==> src/rtl/id_stage_pipe.sv <==
// id_stage_pipe: RV32I-subset decode with register file, load-use stall, branch flush and registered ID/EX outputs
module id_stage_pipe #(
    parameter int XLEN      = 32,
    parameter int NREG      = 32,
    parameter int WB_BYPASS = 1
) (
    input  logic            clk,
    input  logic            rst,
    input  logic            if_valid,
    input  logic [31:0]     if_inst,
    input  logic [XLEN-1:0] if_pc,
    output logic            id_ready,
    input  logic            ex_flush,
    input  logic            wb_we,
    input  logic [4:0]      wb_rd,
    input  logic [XLEN-1:0] wb_data,
    output logic            ex_valid,
    output logic [XLEN-1:0] ex_pc,
    output logic [4:0]      ex_rs1,
    output logic [4:0]      ex_rs2,
    output logic [4:0]      ex_rd,
    output logic [XLEN-1:0] ex_rs1_data,
    output logic [XLEN-1:0] ex_rs2_data,
    output logic [XLEN-1:0] ex_imm,
    output logic [3:0]      ex_alu_ctrl,
    output logic [2:0]      ex_funct3,
    output logic            ex_regwrite,
    output logic            ex_memread,
    output logic            ex_memwrite,
    output logic            ex_alusrc,
    output logic            ex_memtoreg,
    output logic            ex_branch,
    output logic            ex_illegal
);
    localparam int AW = $clog2(NREG);
    localparam logic [5:0] NR = 6'(NREG);
    localparam logic [6:0] OP_R = 7'b0110011, OP_I = 7'b0010011, OP_LD = 7'b0000011;
    localparam logic [6:0] OP_ST = 7'b0100011, OP_BR = 7'b1100011, OP_LUI = 7'b0110111;
    localparam logic [6:0] F7_ALT = 7'b0100000;
    localparam logic [3:0] ALU_ADD = 4'd0, ALU_SUB = 4'd1, ALU_AND = 4'd2, ALU_OR = 4'd3;
    localparam logic [3:0] ALU_SLT = 4'd4, ALU_SLTU = 4'd5, ALU_XOR = 4'd6, ALU_SLL = 4'd7;
    localparam logic [3:0] ALU_SRL = 4'd8, ALU_SRA = 4'd9, ALU_PASSB = 4'd10;

    typedef struct packed {
        logic            valid;
        logic [XLEN-1:0] pc;
        logic [4:0]      rs1;
        logic [4:0]      rs2;
        logic [4:0]      rd;
        logic [XLEN-1:0] rs1_data;
        logic [XLEN-1:0] rs2_data;
        logic [XLEN-1:0] imm;
        logic [3:0]      alu;
        logic [2:0]      f3;
        logic            regwrite;
        logic            memread;
        logic            memwrite;
        logic            alusrc;
        logic            memtoreg;
        logic            branch;
        logic            illegal;
    } idex_t;

    logic [XLEN-1:0] rf_q [NREG];
    idex_t           idex_d, idex_q;
    logic [6:0]      opc, f7, sh_f7;
    logic [4:0]      rs1, rs2, rd;
    logic [2:0]      f3;
    logic [5:0]      shamt;
    logic [XLEN-1:0] i_imm, s_imm, b_imm, u_imm, rs1_data, rs2_data;
    logic            use1, use2, bad, hz;

    function automatic logic [3:0] f3_alu(input logic [2:0] f);
        case (f)
            3'b000:  return ALU_ADD;
            3'b001:  return ALU_SLL;
            3'b010:  return ALU_SLT;
            3'b011:  return ALU_SLTU;
            3'b100:  return ALU_XOR;
            3'b101:  return ALU_SRL;
            3'b110:  return ALU_OR;
            default: return ALU_AND;
        endcase
    endfunction

    assign opc   = if_inst[6:0];
    assign rd    = if_inst[11:7];
    assign f3    = if_inst[14:12];
    assign rs1   = if_inst[19:15];
    assign rs2   = if_inst[24:20];
    assign f7    = if_inst[31:25];
    assign sh_f7 = (XLEN == 64) ? {if_inst[31:26], 1'b0} : f7;
    assign shamt = (XLEN == 64) ? if_inst[25:20] : {1'b0, if_inst[24:20]};
    assign i_imm = XLEN'($signed(if_inst[31:20]));
    assign s_imm = XLEN'($signed({if_inst[31:25], if_inst[11:7]}));
    assign b_imm = XLEN'($signed({if_inst[31], if_inst[7], if_inst[30:25], if_inst[11:8], 1'b0}));
    assign u_imm = XLEN'($signed({if_inst[31:12], 12'b0}));

    assign rs1_data = (rs1 == 5'd0 || {1'b0, rs1} >= NR) ? '0 :
                      (WB_BYPASS != 0 && wb_we && wb_rd == rs1) ? wb_data : rf_q[rs1[AW-1:0]];
    assign rs2_data = (rs2 == 5'd0 || {1'b0, rs2} >= NR) ? '0 :
                      (WB_BYPASS != 0 && wb_we && wb_rd == rs2) ? wb_data : rf_q[rs2[AW-1:0]];

    assign hz = idex_q.valid && idex_q.memread && idex_q.rd != 5'd0 && if_valid &&
                ((use1 && rs1 == idex_q.rd) || (use2 && rs2 == idex_q.rd));
    assign id_ready = ex_flush || !hz;

    // decode the instruction in ID into the next ID/EX contents; illegal or empty slots carry no controls
    always_comb begin
        idex_d = '0;
        use1 = 1'b0;
        use2 = 1'b0;
        bad = 1'b0;
        idex_d.valid = if_valid;
        idex_d.pc = if_pc;
        idex_d.rs1 = rs1;
        idex_d.rs2 = rs2;
        idex_d.rd = rd;
        idex_d.f3 = f3;
        idex_d.rs1_data = rs1_data;
        idex_d.rs2_data = rs2_data;
        case (opc)
            OP_R: begin
                use1 = 1'b1;
                use2 = 1'b1;
                idex_d.regwrite = 1'b1;
                idex_d.alu = (f7 == F7_ALT) ? (f3 == 3'b000 ? ALU_SUB : ALU_SRA) : f3_alu(f3);
                bad = !(f7 == 7'b0 || (f7 == F7_ALT && (f3 == 3'b000 || f3 == 3'b101)));
            end
            OP_I: begin
                use1 = 1'b1;
                idex_d.regwrite = 1'b1;
                idex_d.alusrc = 1'b1;
                idex_d.alu = (f3 == 3'b101 && sh_f7 == F7_ALT) ? ALU_SRA : f3_alu(f3);
                idex_d.imm = (f3 == 3'b001 || f3 == 3'b101) ? XLEN'(shamt) : i_imm;
                bad = (f3 == 3'b001 && sh_f7 != 7'b0) ||
                      (f3 == 3'b101 && sh_f7 != 7'b0 && sh_f7 != F7_ALT);
            end
            OP_LD: begin
                use1 = 1'b1;
                idex_d.regwrite = 1'b1;
                idex_d.memread = 1'b1;
                idex_d.memtoreg = 1'b1;
                idex_d.alusrc = 1'b1;
                idex_d.imm = i_imm;
            end
            OP_ST: begin
                use1 = 1'b1;
                use2 = 1'b1;
                idex_d.memwrite = 1'b1;
                idex_d.alusrc = 1'b1;
                idex_d.imm = s_imm;
            end
            OP_BR: begin
                use1 = 1'b1;
                use2 = 1'b1;
                idex_d.branch = 1'b1;
                idex_d.alu = ALU_SUB;
                idex_d.imm = b_imm;
                bad = f3[1];
            end
            OP_LUI: begin
                idex_d.regwrite = 1'b1;
                idex_d.alusrc = 1'b1;
                idex_d.alu = ALU_PASSB;
                idex_d.imm = u_imm;
            end
            default: bad = 1'b1;
        endcase
        idex_d.illegal = if_valid && (bad || (use1 && {1'b0, rs1} >= NR) ||
                         (use2 && {1'b0, rs2} >= NR) || (idex_d.regwrite && {1'b0, rd} >= NR));
        if (idex_d.illegal || !if_valid) begin
            {idex_d.regwrite, idex_d.memread, idex_d.memwrite} = 3'b000;
            {idex_d.alusrc, idex_d.memtoreg, idex_d.branch} = 3'b000;
            idex_d.alu = ALU_ADD;
        end
    end

    // register file: WB writes land at the edge; x0 and out-of-range indices are never stored
    always_ff @(posedge clk) begin
        if (rst)
            rf_q <= '{default: '0};
        else if (wb_we && wb_rd != 5'd0 && {1'b0, wb_rd} < NR)
            rf_q[wb_rd[AW-1:0]] <= wb_data;
    end

    // ID/EX register: reset, flush and load-use bubble all leave an empty slot
    always_ff @(posedge clk) begin
        idex_q <= (rst || ex_flush || hz) ? '0 : idex_d;
    end

    assign ex_valid    = idex_q.valid;
    assign ex_pc       = idex_q.pc;
    assign ex_rs1      = idex_q.rs1;
    assign ex_rs2      = idex_q.rs2;
    assign ex_rd       = idex_q.rd;
    assign ex_rs1_data = idex_q.rs1_data;
    assign ex_rs2_data = idex_q.rs2_data;
    assign ex_imm      = idex_q.imm;
    assign ex_alu_ctrl = idex_q.alu;
    assign ex_funct3   = idex_q.f3;
    assign ex_regwrite = idex_q.regwrite;
    assign ex_memread  = idex_q.memread;
    assign ex_memwrite = idex_q.memwrite;
    assign ex_alusrc   = idex_q.alusrc;
    assign ex_memtoreg = idex_q.memtoreg;
    assign ex_branch   = idex_q.branch;
    assign ex_illegal  = idex_q.illegal;
endmodule

==> config.mk <==
export PLATFORM = asap7
export DESIGN_NAME = id_stage_pipe
export DESIGN_NICKNAME = d
export VERILOG_FILES = /design/src/rtl/id_stage_pipe.sv
export SDC_FILE = /design/constraint.sdc
export NUM_CORES = 2
export LEC_CHECK = 0
export BUFFER_PORTS_ARGS = -buffer_cell BUFx3_ASAP7_75t_R
export CAP_MARGIN = 25
export CORE_MARGIN = 3
export CORE_UTILIZATION = 60
export CORNER = WC
export CTS_BUF_LIST = BUFx16f_ASAP7_75t_R
export DETAILED_ROUTE_END_ITERATION = 7
export PLACE_DENSITY = 0.8
export RECOVER_POWER = 25
export SYNTH_ARGS = -nofsm -noshare
export SYNTH_HDL_FRONTEND = slang
export SYNTH_SLANG_ARGS = --single-unit
==> constraint.sdc <==
# times in ps, capacitances in fF
create_clock -name clk -period 570 [get_ports clk]
set_input_delay 28.5 -clock clk [delete_from_list [all_inputs] [get_ports clk]]
set_output_delay 28.5 -clock clk [all_outputs]
set_load 0.5 [all_outputs]
==> impl_metrics.yaml <==
placement:
  hpwlAfterDp_um: 18800
  port_buffers: 264
  gp_congestion: 0.626
  preCtsSetupSlack_ps: 26.6
global_routing:
  gr-usage-m2: 0.337
  grt_max_degree: 100
  busiest_layer: "M2"
  gr-usage-m3: 0.316
  gr-total-overflow: 0
  track_usage: 0.157
  m4_usage: 0.0632
  grt_pass1_wl_um: 43600
  grt_pass1_vias: 67404
run:
  drv_cap: 0
power_and_ir_drop:
  p_per_area_nw_per_um2: 4050
  fin_total_pwr_w: 0.00402
  p_leak_nw: 13300
  vdd_ir_drop_max_v: 0.00261
synthesis:
  synth_xor_area_frac: 0.00252
  syn_inst: 8860
  ys_async_sr_fraction: 0
  synthAdderAreaFrac: 0
  yosys.area.top_type: "DFFHQNx1"
  synthSimpleGateAreaFrac: 0.192
  netlist_area_sq_um: 1020
  synth_seq_cells: 1149
  synth_nets: 8966
  synth_comb_area_leader: "compound AO/OA/AOI/OAI gates"
  synth_compound_area_frac: 0.309
  ys_types: 37
  yosysSeqAreaShare: 0.327
  yosys.area.top_type_share: 0.327
  yosysWarnings: 1
  synth_top_flop_cell: "DFFHQNx1"
  synth.avg_cell_area_sq_um: 0.116
  yosys-top-cells-area: "DFFHQNx1 (33%), OA211x2 (21%), NAND2x1 (13%)"
sta:
  fmax_mhz: 1770
  tightest_slew_ps: 508
  setup_viol: 0
  hold_viol: 0
  finalMaxSlewViolations: 369
  maxSlewHeadroom: -0.588
  setup_ws_ps: 5.94
  fin_crit_ps: 564
  finalCritPeriodShare: 0.990
  rsz0062_at_grt: "yes"
  hold_slack_ps: 10.8
  fin_worst_skew_ps: 14.3
  fin_setup_tns_ps: 0
drt:
  dr.pass1.iters: 5
  drt-total-wl_um: 31200
  drc: 0
  routedWlPerCell_um: 3.75
  initialDrtViolationCount: 2737
  ant_nets: 0
  vias_per_cell: 9.76
  num_vias: 81150
layout:
  synthToLayoutAreaGrowth_pct: -3.14
  num_antenna_cells: 0
  layout-drive-gt1-share: 0.421
  final_util: 0.586
  final_nets: 7994
hold_path:
  min_path_cells: 4
  hp-start: "if_inst[31]"
  hold_end: "ex_imm[31]"
  hold_path.class: "primary input to flip-flop"
floorplan:
  die_h_um: 47.3
  die_x_um: 47.3
  start_util: 0.605
  core_area_sq_um: 1690
  die_area_sq_um: 2240
  fp-row-count: 152
  ioPinCount: 265
critical_path:
  r2r_cells: 9
  rrSetupSlack_ps: 6
  worstSetupStartpointType: "flip-flop"
  regToRegStartpoint: "ex_rd[3]"
  path_max_fanout: 6
  critical_path_class: "flip-flop to flip-flop"
  worstPathRequired_ps: 685
  end_kind: "flip-flop"
  reg2reg_to: "ex_rs2_data[26]"
  arrival_ps: 679
status:
  violations: "max-slew violations"
  outcome: "finished, violations left"
cts:
  clk_latency_ps: 131
  clockBufferDepth: 3
  cts_made_buffers: 66
  clkSlewWorstSetupHoldPaths_ps: 24
  cts_num_sinks: 1149
  clockRootBuffer: "BUFx16f"
  h-tree-depth: 3
  cts_tree: "built"
-- area by class of cell --
class / instances / area [sq um]
clock inverter: 40 / 2.74
inverter: 705 / 31.2
multi-input combinational: 5108 / 515
sequential: 1149 / 335
clock buffer: 76 / 24.4
fill: 8295 / 701
tap: 381 / 11.1
timing repair buffer: 858 / 72.6
-- state kept, by name, summed over array words and instances (netlist names), 3 cells and up --
name and cells:
ex_rs2 5, ex_rd 5, ex_rs2_data 32, ex_rs1 5, ex_rs1_data 32, ex_funct3 3
rf_q 992, ex_imm 32, ex_pc 32, ex_alu_ctrl 4
-- through the flow --
stage | cells | instance area [sq um]
final | 8317 | 992
after CTS | 8317 | 995
after global placement | 7933 | 948
after global routing | 8317 | 992
after floorplan | 8860 | 1020
after detailed placement | 7933 | 948
-- what timing repair did --
action                                  CTS  global route
gates cloned                              1             0
pin swaps                                 4             8
setup endpoints to repair                 1            29
resized for setup                         1             4
endpoints found under the hold margin  1062             0
setup buffers                             8             0
hold buffers                            259             0
-- cell usage in the layout (no fill, tap or decap), types with 4 or more instances in the layout --
| cell | count |
|---|---|
| OA211x2 | 1873 |
| NAND2x1 | 1481 |
| DFFHQNx1 | 1149 |
| INVx1 | 705 |
| AO21x1 | 594 |
| BUFx2 | 561 |
| OA21x2 | 268 |
| OR3x1 | 215 |
| BUFx3 | 189 |
| AND3x1 | 162 |
| AND2x2 | 161 |
| BUFx16f | 76 |
| BUFx6f | 66 |
| OR4x1 | 53 |
| NOR2x1 | 48 |
| OR5x1 | 41 |
| OAI21x1 | 37 |
| BUFx5 | 34 |
| OR2x2 | 29 |
| INVx2 | 25 |
| AO32x1 | 22 |
| AO22x1 | 20 |
| AO221x1 | 19 |
| AND4x1 | 18 |
| AOI22x1 | 17 |
| OA33x2 | 11 |
| XOR2x2 | 9 |
| XNOR2x2 | 6 |
| AND5x1 | 6 |
| AOI21x1 | 5 |
| INVx3 | 5 |
| INVx4 | 4 |
| AO222x2 | 4 |
-- kinds of logic (layout without fill, tap and decap cells) --
logic type      count (synthesis)  in the layout
compound gates               2875           2875
xor+xnor                       16             16
flops                        1149           1149
buf+inv                      2603           1679
simple gates                 2217           2217
-- worst max path at each step --
| stage | startpoint | end | slack (ps) | cells after the start |
|---|---|---|---|---|
| floorplan | ex_rd[3] | ex_rs2_data[12] | 102 | 9 |
| global placement | if_inst[21] | ex_rs2_data[26] | 30 | 10 |
| detailed placement | if_inst[21] | ex_rs2_data[26] | 27 | 10 |
| CTS | ex_rd[3] | id_ready | 5 | 7 |
| global route | ex_rd[3] | ex_imm[10] | -2 | 10 |
| finish | ex_rd[3] | ex_rs2_data[26] | 6 | 9 |
-- power breakdown --
part / internal (W) / total (W) / switching [W]
Clock: 0.000732 / 0.00143 / 0.000693
Sequential: 0.00193 / 0.00195 / 0.0000234
Combinational: 0.000285 / 0.000642 / 0.000347
Total: 0.00294 / 0.00402 / 0.00106
-- metal layers --
layer | up-vias | routed length, um
M5 | 60 | 1580
M1 | 27662 | -
M3 | 9326 | 14700
M4 | 1122 | 6140
M2 | 42966 | 8740
M7 | - | 30
M6 | 14 | 54
-- critical path, cell delays in order (launching register included) --
cell and delay, ps:
DFFHQNx1 99, XOR2x2 60, AND5x1 64, OAI21x1 18, AO221x2 64, BUFx2 39
BUFx2 35, AND3x1 31, BUFx2 56, OA211x2 76
-- cells in the mapped netlist, types with 41 or more instances --
cell type,instances
AND2x2,161
AND3x1,163
AO21x1,594
BUFx2,1775
BUFx3,74
DFFHQNx1,1149
INVx1,702
NAND2x1,1480
NOR2x1,48
OA211x2,1873
OA21x2,268
OR3x1,215
OR4x1,53
OR5x1,41
No activity file was read; power rests on OpenSTA's default activity.
